**src/rtl/operand_fetch_if.sv**
```systemverilog
// Decode-to-execute handshake bundle for operand_fetch.
// The slave modport is the fetch stage; master is the surrounding pipeline.
interface operand_fetch_if #(
  parameter int unsigned AW        = 6,
  parameter int unsigned DW        = 32,
  parameter int unsigned PAYLOAD_W = 16
);
  logic                 dec_valid;
  logic                 dec_ready;
  logic [AW-1:0]        dec_ra1;
  logic [AW-1:0]        dec_ra2;
  logic [AW-1:0]        dec_wa;
  logic                 dec_we;
  logic [PAYLOAD_W-1:0] dec_payload;

  logic                 ex_valid;
  logic                 ex_ready;
  logic [DW-1:0]        ex_op1;
  logic [DW-1:0]        ex_op2;
  logic [AW-1:0]        ex_wa;
  logic                 ex_we;
  logic [PAYLOAD_W-1:0] ex_payload;

  modport master (
    output dec_valid, dec_ra1, dec_ra2, dec_wa, dec_we, dec_payload, ex_ready,
    input  dec_ready, ex_valid, ex_op1, ex_op2, ex_wa, ex_we, ex_payload
  );

  modport slave (
    input  dec_valid, dec_ra1, dec_ra2, dec_wa, dec_we, dec_payload, ex_ready,
    output dec_ready, ex_valid, ex_op1, ex_op2, ex_wa, ex_we, ex_payload
  );
endinterface

```
**src/rtl/operand_fetch.sv**
```systemverilog
// Issue stage: scoreboarded hazard wait, regfile read, operand hand-off to execute.
// Define OPFETCH_BYPASS_EN to forward writeback data to pending sources while in CHK.
module operand_fetch #(
  parameter int unsigned AW        = 6,
  parameter int unsigned DW        = 32,
  parameter int unsigned PAYLOAD_W = 16
) (
  input  logic            clk,
  input  logic            rst,
  operand_fetch_if.slave  bus,
  output logic [AW-1:0]   rf_ra1,
  output logic [AW-1:0]   rf_ra2,
  input  logic [DW-1:0]   rf_rd1,
  input  logic [DW-1:0]   rf_rd2,
  input  logic            wb_we,
  input  logic [AW-1:0]   wb_wa,
  input  logic [DW-1:0]   wb_wd,
  output logic [15:0]     stall_cnt
);

  localparam int unsigned NumRegs = 2 ** AW;

  typedef enum logic [2:0] {StIdle, StChk, StRd, StData, StOut} state_e;

  state_e               state_q, state_d;
  logic [AW-1:0]        ra1_q, ra1_d, ra2_q, ra2_d, wa_q, wa_d;
  logic                 we_q, we_d;
  logic [PAYLOAD_W-1:0] payload_q, payload_d;
  logic [NumRegs-1:0]   pend_q, pend_d;
  logic [15:0]          stall_q, stall_d;
  logic                 ex_valid_q, ex_valid_d;
  logic [DW-1:0]        ex_op1_q, ex_op1_d, ex_op2_q, ex_op2_d;
  logic [AW-1:0]        ex_wa_q, ex_wa_d;
  logic                 ex_we_q, ex_we_d;
  logic [PAYLOAD_W-1:0] ex_payload_q, ex_payload_d;

  logic src1_haz, src2_haz, dst_haz, hazard;
  logic [DW-1:0] op1_src, op2_src;

`ifdef OPFETCH_BYPASS_EN
  logic [DW-1:0] byp1_q, byp1_d, byp2_q, byp2_d;
  logic          byp1_v_q, byp1_v_d, byp2_v_q, byp2_v_d;
  logic          wb_hit1, wb_hit2;

  // A pending source whose writeback lands this cycle is satisfied by forwarding.
  assign wb_hit1  = wb_we && (wb_wa == ra1_q) && pend_q[ra1_q];
  assign wb_hit2  = wb_we && (wb_wa == ra2_q) && pend_q[ra2_q];
  assign src1_haz = pend_q[ra1_q] && !wb_hit1;
  assign src2_haz = pend_q[ra2_q] && !wb_hit2;
  assign op1_src  = byp1_v_q ? byp1_q : rf_rd1;
  assign op2_src  = byp2_v_q ? byp2_q : rf_rd2;
`else
  logic unused_wb_wd;

  assign unused_wb_wd = ^wb_wd;
  assign src1_haz     = pend_q[ra1_q];
  assign src2_haz     = pend_q[ra2_q];
  assign op1_src      = rf_rd1;
  assign op2_src      = rf_rd2;
`endif

  assign dst_haz = we_q && pend_q[wa_q];
  assign hazard  = src1_haz || src2_haz || dst_haz;

  always_comb begin
    state_d      = state_q;
    ra1_d        = ra1_q;
    ra2_d        = ra2_q;
    wa_d         = wa_q;
    we_d         = we_q;
    payload_d    = payload_q;
    pend_d       = pend_q;
    stall_d      = stall_q;
    ex_valid_d   = ex_valid_q;
    ex_op1_d     = ex_op1_q;
    ex_op2_d     = ex_op2_q;
    ex_wa_d      = ex_wa_q;
    ex_we_d      = ex_we_q;
    ex_payload_d = ex_payload_q;
`ifdef OPFETCH_BYPASS_EN
    byp1_d       = byp1_q;
    byp2_d       = byp2_q;
    byp1_v_d     = byp1_v_q;
    byp2_v_d     = byp2_v_q;
`endif

    if (wb_we) pend_d[wb_wa] = 1'b0;

    unique case (state_q)
      StIdle: begin
        if (bus.dec_valid) begin
          ra1_d     = bus.dec_ra1;
          ra2_d     = bus.dec_ra2;
          wa_d      = bus.dec_wa;
          we_d      = bus.dec_we;
          payload_d = bus.dec_payload;
          state_d   = StChk;
        end
      end
      StChk: begin
`ifdef OPFETCH_BYPASS_EN
        if (wb_hit1) begin
          byp1_d   = wb_wd;
          byp1_v_d = 1'b1;
        end
        if (wb_hit2) begin
          byp2_d   = wb_wd;
          byp2_v_d = 1'b1;
        end
`endif
        if (hazard) begin
          if (stall_q != 16'hFFFF) stall_d = stall_q + 16'd1;
        end else begin
          state_d = StRd;
        end
      end
      StRd: state_d = StData;
      StData: begin
        ex_op1_d     = op1_src;
        ex_op2_d     = op2_src;
        ex_wa_d      = wa_q;
        ex_we_d      = we_q;
        ex_payload_d = payload_q;
        ex_valid_d   = 1'b1;
        state_d      = StOut;
      end
      StOut: begin
        if (bus.ex_ready) begin
          ex_valid_d = 1'b0;
          // Applied after the writeback clear so a same-index set wins.
          if (ex_we_q) pend_d[ex_wa_q] = 1'b1;
`ifdef OPFETCH_BYPASS_EN
          byp1_v_d = 1'b0;
          byp2_v_d = 1'b0;
`endif
          state_d = StIdle;
        end
      end
      default: state_d = StIdle;
    endcase
  end

  always_ff @(posedge clk) begin
    if (rst) begin
      state_q      <= StIdle;
      ra1_q        <= '0;
      ra2_q        <= '0;
      wa_q         <= '0;
      we_q         <= 1'b0;
      payload_q    <= '0;
      pend_q       <= '0;
      stall_q      <= '0;
      ex_valid_q   <= 1'b0;
      ex_op1_q     <= '0;
      ex_op2_q     <= '0;
      ex_wa_q      <= '0;
      ex_we_q      <= 1'b0;
      ex_payload_q <= '0;
`ifdef OPFETCH_BYPASS_EN
      byp1_q       <= '0;
      byp2_q       <= '0;
      byp1_v_q     <= 1'b0;
      byp2_v_q     <= 1'b0;
`endif
    end else begin
      state_q      <= state_d;
      ra1_q        <= ra1_d;
      ra2_q        <= ra2_d;
      wa_q         <= wa_d;
      we_q         <= we_d;
      payload_q    <= payload_d;
      pend_q       <= pend_d;
      stall_q      <= stall_d;
      ex_valid_q   <= ex_valid_d;
      ex_op1_q     <= ex_op1_d;
      ex_op2_q     <= ex_op2_d;
      ex_wa_q      <= ex_wa_d;
      ex_we_q      <= ex_we_d;
      ex_payload_q <= ex_payload_d;
`ifdef OPFETCH_BYPASS_EN
      byp1_q       <= byp1_d;
      byp2_q       <= byp2_d;
      byp1_v_q     <= byp1_v_d;
      byp2_v_q     <= byp2_v_d;
`endif
    end
  end

  assign bus.dec_ready  = (state_q == StIdle);
  assign bus.ex_valid   = ex_valid_q;
  assign bus.ex_op1     = ex_op1_q;
  assign bus.ex_op2     = ex_op2_q;
  assign bus.ex_wa      = ex_wa_q;
  assign bus.ex_we      = ex_we_q;
  assign bus.ex_payload = ex_payload_q;
  assign rf_ra1         = ra1_q;
  assign rf_ra2         = ra2_q;
  assign stall_cnt      = stall_q;

endmodule

```
**src/flat_wrapper.sv**
```systemverilog
// flat-port wrapper written by rule: the top's interface ports become plain ports
module operand_fetch_flat 
#(
  parameter int unsigned AW        = 6,
  parameter int unsigned DW        = 32,
  parameter int unsigned PAYLOAD_W = 16
)
  (clk, rst, rf_ra1, rf_ra2, rf_rd1, rf_rd2, wb_we, wb_wa, wb_wd, stall_cnt, bus_dec_valid, bus_dec_ra1, bus_dec_ra2, bus_dec_wa, bus_dec_we, bus_dec_payload, bus_ex_ready, bus_dec_ready, bus_ex_valid, bus_ex_op1, bus_ex_op2, bus_ex_wa, bus_ex_we, bus_ex_payload);
  operand_fetch_if #(.AW(AW), .DW(DW), .PAYLOAD_W(PAYLOAD_W)) bus_i ();
  input  logic clk;
  input  logic rst;
  output logic [AW-1:0] rf_ra1;
  output logic [AW-1:0] rf_ra2;
  input  logic [DW-1:0] rf_rd1;
  input  logic [DW-1:0] rf_rd2;
  input  logic wb_we;
  input  logic [AW-1:0] wb_wa;
  input  logic [DW-1:0] wb_wd;
  output logic [15:0] stall_cnt;
  input wire logic [$bits(bus_i.dec_valid)-1:0] bus_dec_valid;
  input wire logic [$bits(bus_i.dec_ra1)-1:0] bus_dec_ra1;
  input wire logic [$bits(bus_i.dec_ra2)-1:0] bus_dec_ra2;
  input wire logic [$bits(bus_i.dec_wa)-1:0] bus_dec_wa;
  input wire logic [$bits(bus_i.dec_we)-1:0] bus_dec_we;
  input wire logic [$bits(bus_i.dec_payload)-1:0] bus_dec_payload;
  input wire logic [$bits(bus_i.ex_ready)-1:0] bus_ex_ready;
  output wire logic [$bits(bus_i.dec_ready)-1:0] bus_dec_ready;
  output wire logic [$bits(bus_i.ex_valid)-1:0] bus_ex_valid;
  output wire logic [$bits(bus_i.ex_op1)-1:0] bus_ex_op1;
  output wire logic [$bits(bus_i.ex_op2)-1:0] bus_ex_op2;
  output wire logic [$bits(bus_i.ex_wa)-1:0] bus_ex_wa;
  output wire logic [$bits(bus_i.ex_we)-1:0] bus_ex_we;
  output wire logic [$bits(bus_i.ex_payload)-1:0] bus_ex_payload;
  assign bus_i.dec_valid = bus_dec_valid;
  assign bus_i.dec_ra1 = bus_dec_ra1;
  assign bus_i.dec_ra2 = bus_dec_ra2;
  assign bus_i.dec_wa = bus_dec_wa;
  assign bus_i.dec_we = bus_dec_we;
  assign bus_i.dec_payload = bus_dec_payload;
  assign bus_i.ex_ready = bus_ex_ready;
  assign bus_dec_ready = bus_i.dec_ready;
  assign bus_ex_valid = bus_i.ex_valid;
  assign bus_ex_op1 = bus_i.ex_op1;
  assign bus_ex_op2 = bus_i.ex_op2;
  assign bus_ex_wa = bus_i.ex_wa;
  assign bus_ex_we = bus_i.ex_we;
  assign bus_ex_payload = bus_i.ex_payload;
  operand_fetch #(.AW(AW), .DW(DW), .PAYLOAD_W(PAYLOAD_W)) u_core (.clk(clk), .rst(rst), .bus(bus_i), .rf_ra1(rf_ra1), .rf_ra2(rf_ra2), .rf_rd1(rf_rd1), .rf_rd2(rf_rd2), .wb_we(wb_we), .wb_wa(wb_wa), .wb_wd(wb_wd), .stall_cnt(stall_cnt));
endmodule
```
**config.mk**
```make
export PLATFORM = ihp-sg13g2
export DESIGN_NAME = operand_fetch_flat
export DESIGN_NICKNAME = d
export VERILOG_FILES = /design/src/rtl/operand_fetch_if.sv /design/src/rtl/operand_fetch.sv /design/src/flat_wrapper.sv
export SDC_FILE = /design/constraint.sdc
export NUM_CORES = 1
export LEC_CHECK = 0
export BUFFER_PORTS_ARGS = -buffer_cell sg13g2_buf_2
export CORE_MARGIN = 17
export CORE_UTILIZATION = 50
export CTS_CLUSTER_DIAMETER = 40
export DETAILED_ROUTE_END_ITERATION = 8
export GPL_ROUTABILITY_DRIVEN = 1
export PLACE_DENSITY = 0.87
export RECOVER_POWER = 25
export SLEW_MARGIN = 20
export SYNTH_ARGS = -nofsm -noshare
export SYNTH_HDL_FRONTEND = slang
export SYNTH_SLANG_ARGS = --single-unit
```
**constraint.sdc**
```tcl
create_clock -name clk -period 1.71 [get_ports clk]
set_input_delay 0.171 -clock clk [delete_from_list [all_inputs] [get_ports clk]]
set_output_delay 0.171 -clock clk [all_outputs]
set_load 0.01 [all_outputs]
```
==> metrics.txt, run 1 <==
# TYPE chip_impl_metric gauge
chip_impl_info{name="run_status",value="completed"} 1
chip_impl_info{name="min-delay-path-class",value="primary input to flip-flop"} 1
chip_impl_metric{name="power.share.switching",unit="%"} 16.95
chip_impl_info{name="grt_setup_unrepaired",value="true"} 1
chip_impl_metric{name="floorplan.initialDensity",unit="%"} 50.87
chip_impl_metric{name="grt_usage",unit="%"} 11.66
chip_impl_metric{name="remaining_antenna_violation_count",unit=""} 0
chip_impl_metric{name="power.share.clock",unit="%"} 44.9
chip_impl_metric{name="grt_max_degree",unit=""} 9
chip_impl_metric{name="vias",unit=""} 10510
chip_impl_metric{name="place_hpwl",unit="um"} 37800
chip_impl_metric{name="ctsHoldBuffers",unit=""} 0
chip_impl_metric{name="detail_route.wirelength",unit="um"} 50610
chip_impl_metric{name="grt_pass1_wl",unit="um"} 74300
chip_impl_metric{name="timing.final.hold_violations",unit=""} 0
chip_impl_metric{name="drv.max_cap_violation_count",unit=""} 0
chip_impl_metric{name="switchingPower",unit="mW"} 2.365
chip_impl_metric{name="wire_per_inst",unit="um"} 29.42
chip_impl_metric{name="die_width",unit="um"} 233.6
chip_impl_metric{name="fmaxAchievable",unit="MHz"} 591.1
chip_impl_metric{name="p_leak",unit="nW"} 985.7
chip_impl_info{name="worstSetupStartpoint",value="u_core.stall_cnt[2]"} 1
chip_impl_metric{name="worst_ir_drop_on_vdd",unit="mV"} 18.39
chip_impl_info{name="capture_point_of_the_critical_path",value="u_core.stall_cnt[12]"} 1
chip_impl_info{name="postSynth.topFlopCell",value="sg13g2_dfrbpq_1"} 1
chip_impl_metric{name="yosys_register_bits",unit=""} 206
chip_impl_metric{name="critPathArrivalTime",unit="ps"} 1870
chip_impl_metric{name="die_height",unit="um"} 233.6
chip_impl_metric{name="synth.cell_area",unit="um^2"} 19920
chip_impl_info{name="synthTopCellsByArea",value="sg13g2_dfrbpq_1, sg13g2_nand2_1, sg13g2_mux4_1"} 1
chip_impl_metric{name="top_level_ports",unit=""} 259
chip_impl_metric{name="fillerInstances",unit=""} 1781
chip_impl_metric{name="synth_largest_type_area_fraction",unit="%"} 50.67
chip_impl_metric{name="drv_fanout",unit=""} 0
chip_impl_metric{name="clock_path_buffers",unit=""} 3
chip_impl_metric{name="pwr-share-comb",unit="%"} 6.8
chip_impl_info{name="synthTopCellsByCount",value="sg13g2_nand2_1, sg13g2_dfrbpq_1, sg13g2_a21oi_1"} 1
chip_impl_metric{name="drt_drc_violations_left",unit=""} 0
chip_impl_metric{name="die_area",unit="um^2"} 54560
chip_impl_metric{name="core_area",unit="um^2"} 39150
chip_impl_metric{name="antenna_found_initial",unit=""} 0
chip_impl_metric{name="finalMaxSlewViolations",unit=""} 0
chip_impl_metric{name="final_core_utilization",unit="%"} 67.29
chip_impl_metric{name="reg2reg_depth",unit=""} 10
chip_impl_metric{name="global_route.overflow_total",unit=""} 0
chip_impl_info{name="timing.setup.critical_path_class",value="flip-flop to flip-flop"} 1
chip_impl_metric{name="clock_skew",unit="ps"} 8.641
chip_impl_metric{name="syn_inst",unit=""} 1149
chip_impl_info{name="worstSetupEndpointType",value="flip-flop"} 1
chip_impl_metric{name="crit_path_max_fanout",unit=""} 3
chip_impl_metric{name="power_frac_seq",unit="%"} 48.3
chip_impl_metric{name="post_layout_nonfiller_instances",unit=""} 1720
chip_impl_info{name="worstReg2RegStart",value="u_core.stall_cnt[2]"} 1
chip_impl_metric{name="pwr_density_cell",unit="nW/um^2"} 529.4
chip_impl_metric{name="slew_headroom",unit="%"} 75.17
chip_impl_info{name="synth.most_common_cell",value="sg13g2_nand2_1"} 1
chip_impl_metric{name="cts_num_sinks",unit=""} 206
chip_impl_metric{name="sequential_to_total_area_share_from_yosys_stat",unit="%"} 50.67
chip_impl_metric{name="cts_buffers",unit=""} 46
chip_impl_metric{name="place_inst",unit=""} 1636
chip_impl_metric{name="vias_in_the_first_global_route",unit=""} 10170
chip_impl_metric{name="avgViaCountPerCell",unit=""} 6.112
chip_impl_metric{name="setup_total_negative_slack",unit="ps"} 0
chip_impl_metric{name="final_layout_size_suffix_gt1_share",unit="%"} 15.99
chip_impl_metric{name="n_diodes",unit=""} 0
chip_impl_metric{name="period_share",unit="%"} 98.93
chip_impl_metric{name="h-tree-depth",unit=""} 3
chip_impl_metric{name="placementRows",unit=""} 52
chip_impl_metric{name="netlist-cell-type-count",unit=""} 35
chip_impl_metric{name="period_minus_slack",unit="ps"} 1692
chip_impl_info{name="rr_endpoint",value="u_core.stall_cnt[12]"} 1
chip_impl_metric{name="regToRegSetupSlack",unit="ps"} 20
chip_impl_metric{name="nNetsFinal",unit=""} 1835
chip_impl_metric{name="setup_violations",unit=""} 0
chip_impl_metric{name="drtPass1Iterations",unit=""} 5
chip_impl_metric{name="internal_power",unit="mW"} 11.58
chip_impl_metric{name="critical_path_rt",unit="ps"} 1890
chip_impl_metric{name="tap-cell-count",unit=""} 0
chip_impl_info{name="yosys.area.top_type",value="sg13g2_dfrbpq_1"} 1
chip_impl_metric{name="place.gp.congestion",unit=""} 0.5310
chip_impl_info{name="setup.worst_path.start_class",value="flip-flop"} 1
chip_impl_metric{name="yosysWarnings",unit=""} 1
chip_impl_metric{name="mean_area_per_synthesized_cell",unit="um^2"} 17.33
chip_impl_metric{name="1st_iter_drt_viols",unit=""} 737
chip_impl_metric{name="areaGrowthSynthToFinish",unit="%"} 32.29
chip_impl_info{name="tritoncts_clock_tree",value="done"} 1
chip_impl_metric{name="worstSkewPairLatency",unit="ps"} 300
chip_impl_metric{name="place.port_buffers",unit=""} 226
chip_impl_metric{name="cts.clk_slew.worst_paths",unit="ps"} 30
chip_impl_metric{name="worst_margin_slew",unit="ps"} 622.5
chip_impl_info{name="ctsRootBufferMaster",value="sg13g2_buf_8"} 1
-- power groups by stage --
stage	clock network (mW)	logic (mW)	registers, mW
finish	6.26	0.944	6.74
global route	6.46	1.01	6.75
CTS	6.26	0.909	6.74
detailed placement	0	0.893	6.79
global placement	0	0.871	6.79
floorplan	0	0.613	6.77
-- layer usage --
metal,wire [um],global-route usage [%],vias to the layer above
Metal1,-,-,5080
Metal4,3931,0.6770,8
Metal2,26280,30.41,4867
Metal3,20340,17.05,557
Metal5,53,0,-
-- flip-flops by register name (all words and copies together) (netlist names), 3 cells and up --
| register | flops |
|---|---|
| u_core.rf_ra2 | 6 |
| u_core.bus.ex_op2 | 32 |
| u_core.wa_q | 6 |
| u_core.pend_q | 64 |
| u_core.bus.ex_payload | 16 |
| u_core.state_q | 3 |
| u_core.bus.ex_op1 | 32 |
| u_core.bus.ex_wa | 6 |
| u_core.rf_ra1 | 6 |
| u_core.payload_q | 16 |
| u_core.stall_cnt | 16 |
-- worst max-delay path, stage by stage (launching register included) --
cell,delay [ps]
sg13g2_dfrbpq_1,180
sg13g2_and4_2,210
sg13g2_and4_2,210
sg13g2_and3_2,180
sg13g2_and4_1,180
sg13g2_nand4_1,130
sg13g2_buf_2,130
sg13g2_nand2_2,50
sg13g2_buf_2,90
sg13g2_nor4_2,50
sg13g2_mux2_1,150
-- layout by cell type, fill, tap and decap left out, types with 4 or more instances in the layout --
cell type	count
sg13g2_mux2_1	27
sg13g2_tiehi	206
sg13g2_nand4_1	9
sg13g2_a22oi_1	4
sg13g2_nor3_2	10
sg13g2_nor3_1	14
sg13g2_nor4_2	6
sg13g2_inv_2	6
sg13g2_mux4_1	49
sg13g2_buf_1	215
sg13g2_buf_8	28
sg13g2_buf_2	163
sg13g2_inv_1	21
sg13g2_buf_16	46
sg13g2_a21oi_1	190
sg13g2_and4_2	5
sg13g2_dfrbpq_2	5
sg13g2_dfrbpq_1	201
sg13g2_a221oi_1	4
sg13g2_nor2_1	43
sg13g2_nand2b_1	18
sg13g2_o21ai_1	70
sg13g2_nand3_1	8
sg13g2_nand2_1	329
sg13g2_nor2b_1	21
-- logic make-up (layout without fill, tap and decap cells) --
kind of cell | Yosys count | after routing | share of synthesized area, %
other cells | 1 | 206 | 0.03644
compound gates | 269 | 269 | 12.42
mux | 76 | 76 | 11.83
simple gates | 480 | 480 | 19.52
buf+inv | 117 | 483 | 5.521
flops | 206 | 206 | 50.67
-- cell type report --
class | count | area [um^2] | area share (%)
clock buffers | 59 | 2371 | 9.001
multi-input cells | 825 | 8760 | 33.25
tie cells | 206 | 1495 | 5.675
inverters | 14 | 76.20 | 0.2892
flip-flops and latches | 206 | 10100 | 38.34
repair buffers | 394 | 3429 | 13.02
clock inverters | 16 | 114.3 | 0.4339
-- through the flow --
step | hold slack, ps | cell area, um^2 | power, mW | worst slack (ps)
2_1_floorplan | 273.3 | 21400 | 7.378 | 81.74
3_3_place_gp | 278.3 | 23790 | 7.658 | -13.92
3_5_place_dp | 282.9 | 23810 | 7.685 | -33.18
4_1_cts | 18.41 | 26330 | 13.92 | 11.64
5_1_grt | 15.54 | 26350 | 14.22 | -51.40
6_report | 40.84 | 26350 | 13.95 | 18.22
-- worst min path at each step --
| stage | slack, ps | from | cells after the start | endpoint |
|---|---|---|---|---|
| finish | 40 | rf_rd1[8] | 3 | u_core.bus.ex_op1[8] |
| global route | 20 | rf_rd2[24] | 3 | u_core.bus.ex_op2[24] |
| CTS | 20 | rf_rd2[11] | 3 | u_core.bus.ex_op2[11] |
| detailed placement | 280 | u_core.payload_q[2] | 2 | u_core.bus.ex_payload[2] |
| global placement | 280 | u_core.payload_q[9] | 2 | u_core.bus.ex_payload[9] |
| floorplan | 270 | u_core.payload_q[0] | 2 | u_core.bus.ex_payload[0] |
-- timing repair --
| item | 4_1_cts | 5_1_grt |
|---|---|---|
| gates resized for setup | 6 | 13 |
| gates cloned | 0 | 0 |
| setup buffers | 2 | 7 |
| setup endpoints to repair | 11 | 14 |
| pin swaps | 0 | 9 |
Power figures use the tool's default switching activity.
==> inputs of run 2 (changes only) <==
--- a/config.mk
+++ b/config.mk
@@ -14,4 +14,5 @@
 export PLACE_DENSITY = 0.87
 export RECOVER_POWER = 25
+export SETUP_SLACK_MARGIN = 0.1
 export SLEW_MARGIN = 20
 export SYNTH_ARGS = -nofsm -noshare
==> constraint.sdc (replaced) <==
create_clock -name clk -period 1.71 [get_ports clk]
set_input_delay 0.342 -clock clk [delete_from_list [all_inputs] [get_ports clk]]
set_output_delay 0.342 -clock clk [all_outputs]
set_load 0.01 [all_outputs]
==> metrics.txt, run 2 (synthesized netlist as in run 1, its figures left out) <==
# TYPE chip_impl_metric gauge
chip_impl_info{name="run_status",value="finished with violations"} 1
chip_impl_info{name="violations",value="setup timing"} 1
chip_impl_metric{name="total_power",unit="mW"} 13.86
chip_impl_metric{name="avgViaCountPerCell",unit=""} 6.088
chip_impl_metric{name="multi_input_area",unit="um^2"} 8811
chip_impl_info{name="highest_count_cells_in_the_layout_ignoring_fill_and_taps",value="sg13g2_nand2_1, sg13g2_tiehi, sg13g2_buf_1, sg13g2_dfrbpq_1, sg13g2_a21oi_1"} 1
chip_impl_metric{name="grt_usage",unit="%"} 11.88
chip_impl_metric{name="pwr-share-comb",unit="%"} 7.2
chip_impl_metric{name="wire_per_inst",unit="um"} 29.39
chip_impl_metric{name="cts_buffers",unit=""} 48
chip_impl_metric{name="die_area",unit="um^2"} 54560
chip_impl_metric{name="switchingPower",unit="mW"} 2.388
chip_impl_metric{name="fmaxAchievable",unit="MHz"} 560.3
chip_impl_metric{name="die_height",unit="um"} 233.6
chip_impl_metric{name="critPathArrivalTime",unit="ps"} 1970
chip_impl_metric{name="worstSkewPairLatency",unit="ps"} 300
chip_impl_metric{name="vias",unit=""} 10500
chip_impl_metric{name="place.port_buffers",unit=""} 226
chip_impl_metric{name="drv_fanout",unit=""} 0
chip_impl_metric{name="p_leak",unit="nW"} 976.4
chip_impl_metric{name="setup_violations",unit=""} 10
chip_impl_metric{name="power.share.switching",unit="%"} 17.23
chip_impl_metric{name="clock_skew",unit="ps"} 9.535
chip_impl_metric{name="top_level_ports",unit=""} 259
chip_impl_metric{name="detail_route.wirelength",unit="um"} 50680
chip_impl_metric{name="h-tree-depth",unit=""} 3
chip_impl_metric{name="areaGrowthSynthToFinish",unit="%"} 33.06
chip_impl_info{name="min-delay-path-class",value="primary input to flip-flop"} 1
chip_impl_metric{name="crit_path_max_fanout",unit=""} 6
chip_impl_info{name="worstSetupEndpointType",value="flip-flop"} 1
chip_impl_metric{name="placement.cell_area",unit="um^2"} 23850
chip_impl_metric{name="floorplan.initialDensity",unit="%"} 50.87
chip_impl_metric{name="1st_iter_drt_viols",unit=""} 697
chip_impl_metric{name="remaining_antenna_violation_count",unit=""} 0
chip_impl_metric{name="core_area",unit="um^2"} 39150
chip_impl_metric{name="final_area",unit="um^2"} 26500
chip_impl_metric{name="period_share",unit="%"} 104.4
chip_impl_metric{name="die_width",unit="um"} 233.6
chip_impl_metric{name="placementRows",unit=""} 52
chip_impl_info{name="mostFrequentLayoutCell",value="sg13g2_nand2_1"} 1
chip_impl_metric{name="power_frac_seq",unit="%"} 48.7
chip_impl_metric{name="n_diodes",unit=""} 0
chip_impl_metric{name="critical_path_rt",unit="ps"} 1890
chip_impl_metric{name="fillerInstances",unit=""} 1804
chip_impl_metric{name="drv.max_cap_violation_count",unit=""} 0
chip_impl_metric{name="place_hpwl",unit="um"} 37960
chip_impl_metric{name="grt_max_degree",unit=""} 9
chip_impl_metric{name="drtPass1Iterations",unit=""} 4
chip_impl_metric{name="ctsHoldBuffers",unit=""} 0
chip_impl_metric{name="regArea",unit="um^2"} 10110
chip_impl_metric{name="cts.clk_slew.worst_paths",unit="ps"} 30
chip_impl_metric{name="largest_register_ff_count",unit=""} 64
chip_impl_metric{name="worst_margin_slew",unit="ps"} 429.9
chip_impl_metric{name="global_route.overflow_total",unit=""} 0
chip_impl_metric{name="period_minus_slack",unit="ps"} 1785
chip_impl_info{name="timing.setup.critical_path_class",value="flip-flop to flip-flop"} 1
chip_impl_info{name="tritoncts_clock_tree",value="done"} 1
chip_impl_info{name="ctsRootBufferMaster",value="sg13g2_buf_8"} 1
chip_impl_metric{name="timing.critical_path.slowest_cell_delay",unit="ps"} 240
chip_impl_metric{name="power.share.clock",unit="%"} 44.2
chip_impl_info{name="series_of_cell_instances_along_the_critical_path",value="buf_8 -> mux4_1 -> mux4_1 -> nor3_2 -> or4_1 -> and4_2 -> buf_8 -> nor4_2 -> mux2_1"} 1
chip_impl_metric{name="tap-cell-count",unit=""} 0
chip_impl_info{name="crit_path_top_delay_cell",value="sg13g2_or4_1"} 1
chip_impl_metric{name="nNetsFinal",unit=""} 1836
chip_impl_metric{name="antenna_found_initial",unit=""} 0
chip_impl_metric{name="timing.final.hold_violations",unit=""} 0
chip_impl_metric{name="internal_power",unit="mW"} 11.47
chip_impl_metric{name="grt_pass1_wl",unit="um"} 75200
chip_impl_metric{name="clock_path_buffers",unit=""} 3
chip_impl_metric{name="finalMaxSlewViolations",unit=""} 0
chip_impl_metric{name="cts_num_sinks",unit=""} 206
chip_impl_info{name="largest_register",value="u_core.pend_q"} 1
chip_impl_metric{name="post_layout_nonfiller_instances",unit=""} 1724
chip_impl_metric{name="finalWorstSetupSlack",unit="ps"} -74.69
chip_impl_metric{name="whs",unit="ps"} 209.2
chip_impl_metric{name="pwr_density_cell",unit="nW/um^2"} 523.0
chip_impl_metric{name="slew_headroom",unit="%"} 82.85
chip_impl_metric{name="final_layout_size_suffix_gt1_share",unit="%"} 18.04
chip_impl_metric{name="vias_in_the_first_global_route",unit=""} 10220
chip_impl_metric{name="drt_drc_violations_left",unit=""} 0
chip_impl_info{name="grt_setup_unrepaired",value="true"} 1
chip_impl_metric{name="place.gp.congestion",unit=""} 0.5542
chip_impl_metric{name="worst_ir_drop_on_vdd",unit="mV"} 21.43
chip_impl_metric{name="place_inst",unit=""} 1635
chip_impl_info{name="setup.worst_path.start_class",value="flip-flop"} 1
==> run 2: changes by cell type in the layout (fill, tap and decap cells not counted), sizes merged <==
cell and delta:
inv +5, buf -1
==> run 2: per-layer routing <==
| metal | wire [um] | vias to the layer above | global-route usage, % |
|---|---|---|---|
| Metal5 | 190 | - | 0.06349 |
| Metal3 | 20200 | 567 | 17.07 |
| Metal4 | 4028 | 16 | 0.9955 |
| Metal1 | - | 5088 | - |
| Metal2 | 26250 | 4825 | 30.98 |
==> run 2: timing repair <==
item	4_1_cts	5_1_grt
pin swaps	13	13
endpoints found under the setup margin	18	18
gates cloned	0	0
resized for setup	17	25
setup buffers	3	6
endpoints found under the hold margin	0	0
==> run 2: final cells by class <==
type	instances	share of cell area, %
timing repair buffer	393	13.44
tie	206	5.642
clock inverter	21	0.6025
sequential	206	38.16
multi-input combinational	825	33.25
clock buffer	59	8.620
inverter	14	0.2944
==> run 2: worst max-delay path: cells and delay by family (launching register included) <==
family	cells	cell delay (ps)
and+or+nand+nor	4	630
muxes	3	640
DFF	1	200
buffers and inverters	2	200
==> run 2: through the flow <==
step,TNS [ps],utilization [%],setup slack (ps)
6_report,-288.5,67.68,-74.69
5_1_grt,-1113,67.68,-121.9
4_1_cts,0,67.55,10.54
3_5_place_dp,-222.9,60.91,-78.44
3_3_place_gp,0,60.91,34.94
2_1_floorplan,0,-,107.5
==> run 2: path summary, 6_finish.rpt <==
path | startpoint | slack (ps) | cells past startpoint | endpoint
max reg2reg | u_core.wa_q[0] | -70 | 9 | u_core.stall_cnt[12]
max | u_core.wa_q[0] | -70 | 9 | u_core.stall_cnt[12]
min reg2reg | u_core.payload_q[5] | 290 | 2 | u_core.bus.ex_payload[5]
min | bus_dec_we | 210 | 3 | u_core.we_q
==> run 2: power by group through the flow <==
stage	combinational, mW	sequential (mW)	clock (mW)
2_1_floorplan	0.613	6.77	0
3_3_place_gp	0.888	6.78	0
3_5_place_dp	0.911	6.79	0
4_1_cts	0.948	6.74	6.13
5_1_grt	1.06	6.75	6.34
6_report	0.995	6.74	6.12
==> inputs of run 3 (changes only) <==
- GPL_TIMING_DRIVEN: default -> 1
- PLACE_DENSITY: 0.87 -> 0.76
- SETUP_SLACK_MARGIN: 0.1 -> default
==> metrics.txt, run 3 (synthesized netlist as in run 1, its figures left out) <==
# TYPE chip_impl_metric gauge
chip_impl_info{name="run_status",value="finished with violations"} 1
chip_impl_info{name="violations",value="setup timing"} 1
chip_impl_metric{name="pwr_density_cell",unit="nW/um^2"} 523.5
chip_impl_metric{name="drv_fanout",unit=""} 0
chip_impl_metric{name="place.gp.congestion",unit=""} 0.5688
chip_impl_metric{name="largest_register_ff_count",unit=""} 64
chip_impl_metric{name="grt_max_degree",unit=""} 9
chip_impl_metric{name="die_width",unit="um"} 233.6
chip_impl_metric{name="drtPass1Iterations",unit=""} 4
chip_impl_metric{name="vias",unit=""} 9846
chip_impl_info{name="tritoncts_clock_tree",value="done"} 1
chip_impl_metric{name="avgViaCountPerCell",unit=""} 5.758
chip_impl_info{name="highest_count_cells_in_the_layout_ignoring_fill_and_taps",value="sg13g2_nand2_1, sg13g2_tiehi, sg13g2_dfrbpq_1, sg13g2_a21oi_1, sg13g2_buf_1"} 1
chip_impl_metric{name="die_height",unit="um"} 233.6
chip_impl_metric{name="floorplan.initialDensity",unit="%"} 50.87
chip_impl_metric{name="core_area",unit="um^2"} 39150
chip_impl_metric{name="total_power",unit="mW"} 13.78
chip_impl_metric{name="clock_path_buffers",unit=""} 3
chip_impl_metric{name="grt_pass1_wl",unit="um"} 69390
chip_impl_info{name="critical-path-top-delay-family",value="multiplexers"} 1
chip_impl_metric{name="fmaxAchievable",unit="MHz"} 584.1
chip_impl_metric{name="setup_violations",unit=""} 1
chip_impl_metric{name="critPathArrivalTime",unit="ps"} 1890
chip_impl_metric{name="finalMaxSlewViolations",unit=""} 0
chip_impl_metric{name="worst_ir_drop_on_vdd",unit="mV"} 15.31
chip_impl_info{name="crit_path_top_delay_cell",value="sg13g2_mux4_1"} 1
chip_impl_metric{name="cts_buffers",unit=""} 46
chip_impl_metric{name="worst_margin_slew",unit="ps"} 508.6
chip_impl_metric{name="remaining_antenna_violation_count",unit=""} 0
chip_impl_metric{name="timing.critical_path.slowest_cell_delay",unit="ps"} 240
chip_impl_metric{name="finalWorstSetupSlack",unit="ps"} -2.086
chip_impl_metric{name="wire_per_inst",unit="um"} 26.78
chip_impl_metric{name="detail_route.wirelength",unit="um"} 45800
chip_impl_metric{name="period_share",unit="%"} 100.1
chip_impl_info{name="largest_register",value="u_core.pend_q"} 1
chip_impl_metric{name="die_area",unit="um^2"} 54560
chip_impl_metric{name="period_minus_slack",unit="ps"} 1712
chip_impl_metric{name="cts_num_sinks",unit=""} 206
chip_impl_metric{name="placementRows",unit=""} 52
chip_impl_metric{name="p_leak",unit="nW"} 965.2
chip_impl_info{name="mostFrequentLayoutCell",value="sg13g2_nand2_1"} 1
chip_impl_metric{name="place_inst",unit=""} 1624
chip_impl_metric{name="drv.max_cap_violation_count",unit=""} 0
chip_impl_metric{name="areaGrowthSynthToFinish",unit="%"} 32.20
chip_impl_metric{name="worstSkewPairLatency",unit="ps"} 300
chip_impl_info{name="series_of_cell_instances_along_the_critical_path",value="buf_8 -> mux4_1 -> mux4_1 -> nor3_1 -> or4_1 -> and4_2 -> buf_2 -> nor4_2 -> mux2_1"} 1
chip_impl_info{name="worstSetupStartpoint",value="u_core.wa_q[0]"} 1
chip_impl_metric{name="nNetsFinal",unit=""} 1823
chip_impl_metric{name="critical_path_rt",unit="ps"} 1890
chip_impl_metric{name="cts.clk_slew.worst_paths",unit="ps"} 20
chip_impl_metric{name="slew_headroom",unit="%"} 79.72
chip_impl_metric{name="worst-path-buf-inv",unit=""} 2
chip_impl_info{name="setup.worst_path.start_class",value="flip-flop"} 1
chip_impl_info{name="timing.setup.critical_path_class",value="flip-flop to flip-flop"} 1
chip_impl_metric{name="regToRegSetupSlack",unit="ps"} -2
chip_impl_metric{name="placement.cell_area",unit="um^2"} 23900
chip_impl_info{name="ctsRootBufferMaster",value="sg13g2_buf_8"} 1
chip_impl_metric{name="antenna_found_initial",unit=""} 0
chip_impl_metric{name="drt_drc_violations_left",unit=""} 0
chip_impl_info{name="rr_endpoint",value="u_core.stall_cnt[11]"} 1
chip_impl_metric{name="n_diodes",unit=""} 0
chip_impl_info{name="worst_hold_startpoint",value="bus_dec_ra2[5]"} 1
chip_impl_metric{name="final_core_utilization",unit="%"} 67.25
chip_impl_info{name="worstReg2RegStart",value="u_core.wa_q[0]"} 1
chip_impl_metric{name="place.port_buffers",unit=""} 226
chip_impl_info{name="critical_path.most_common_cell",value="sg13g2_mux4_1"} 1
chip_impl_metric{name="final_area",unit="um^2"} 26330
chip_impl_info{name="worstSetupEndpointType",value="flip-flop"} 1
chip_impl_info{name="min-delay-path-class",value="primary input to flip-flop"} 1
chip_impl_metric{name="1st_iter_drt_viols",unit=""} 488
chip_impl_metric{name="tap-cell-count",unit=""} 0
chip_impl_metric{name="reg2reg_depth",unit=""} 9
chip_impl_metric{name="timing.final.hold_violations",unit=""} 0
chip_impl_info{name="capture_point_of_the_critical_path",value="u_core.stall_cnt[11]"} 1
chip_impl_metric{name="place_hpwl",unit="um"} 36250
chip_impl_metric{name="top_level_ports",unit=""} 259
chip_impl_metric{name="crit_path_max_fanout",unit=""} 5
chip_impl_metric{name="global_route.overflow_total",unit=""} 0
chip_impl_metric{name="clock_skew",unit="ps"} 6.559
chip_impl_metric{name="setup_total_negative_slack",unit="ps"} -2.086
chip_impl_metric{name="h-tree-depth",unit=""} 3
chip_impl_info{name="grt_setup_unrepaired",value="true"} 1
chip_impl_metric{name="vias_in_the_first_global_route",unit=""} 9955
chip_impl_metric{name="grt_usage",unit="%"} 10.85
chip_impl_metric{name="post_layout_nonfiller_instances",unit=""} 1710
chip_impl_metric{name="final_layout_size_suffix_gt1_share",unit="%"} 17.19
chip_impl_metric{name="critical_path_cell_count",unit=""} 9
## run 3: power breakdown
group,switching (mW),internal [mW],total [mW]
Sequential,0.0659,6.67,6.74
Combinational,0.456,0.474,0.930
Clock,1.79,4.32,6.11
## run 3: what timing repair did
| action | 4_1_cts | 5_1_grt |
|---|---|---|
| endpoints found under the setup margin | 16 | 17 |
| pin swaps | 0 | 9 |
| hold buffers | 0 | 0 |
| gates resized for setup | 5 | 9 |
| setup buffers | 2 | 7 |
| hold endpoints to repair | 0 | 0 |
## run 3: worst min-delay path by stage
stage | slack [ps] | end | cells after the start
3_5_place_dp | 290 | u_core.bus.ex_payload[10] | 2
3_3_place_gp | 280 | u_core.bus.ex_payload[6] | 2
4_1_cts | 180 | u_core.rf_ra2[1] | 3
2_1_floorplan | 270 | u_core.bus.ex_payload[0] | 2
6_report | 210 | u_core.rf_ra2[5] | 3
5_1_grt | 170 | u_core.bus.ex_op1[0] | 3
## run 3: routing by layer
metal   up-vias  global-route usage (%)  wire (um)
Metal5        -                       0         17
Metal4        4                  0.2150       2090
Metal3      301                   17.42      20290
Metal2     4486                   26.76      23400
Metal1     5055                       -          -
## run 3: worst reg2reg max path: cells and delay by family (launching register included)
family                 cells  stage delay [ps]
buffers and inverters      2              190
flip-flops                 1              220
AND/OR/NAND/NOR            4              570
multiplexers               3              610
## run 3: layout make-up
type,instances,area [um^2]
inverters,14,76.20
fillers,1891,12820
tie cells,206,1495
flip-flops and latches,206,10100
clock inverters,18,127.0
repair buffers,382,3485
clock buffers,59,2306
multi-input cells,825,8738
## run 3: through the flow
step / hold slack (ps) / setup slack [ps]
floorplan: 273.3 / 81.74
global placement: 276.7 / -48.88
detailed placement: 285.7 / -72.79
CTS: 180.4 / 3.699
global route: 173.8 / -46.62
finish: 206.6 / -2.086
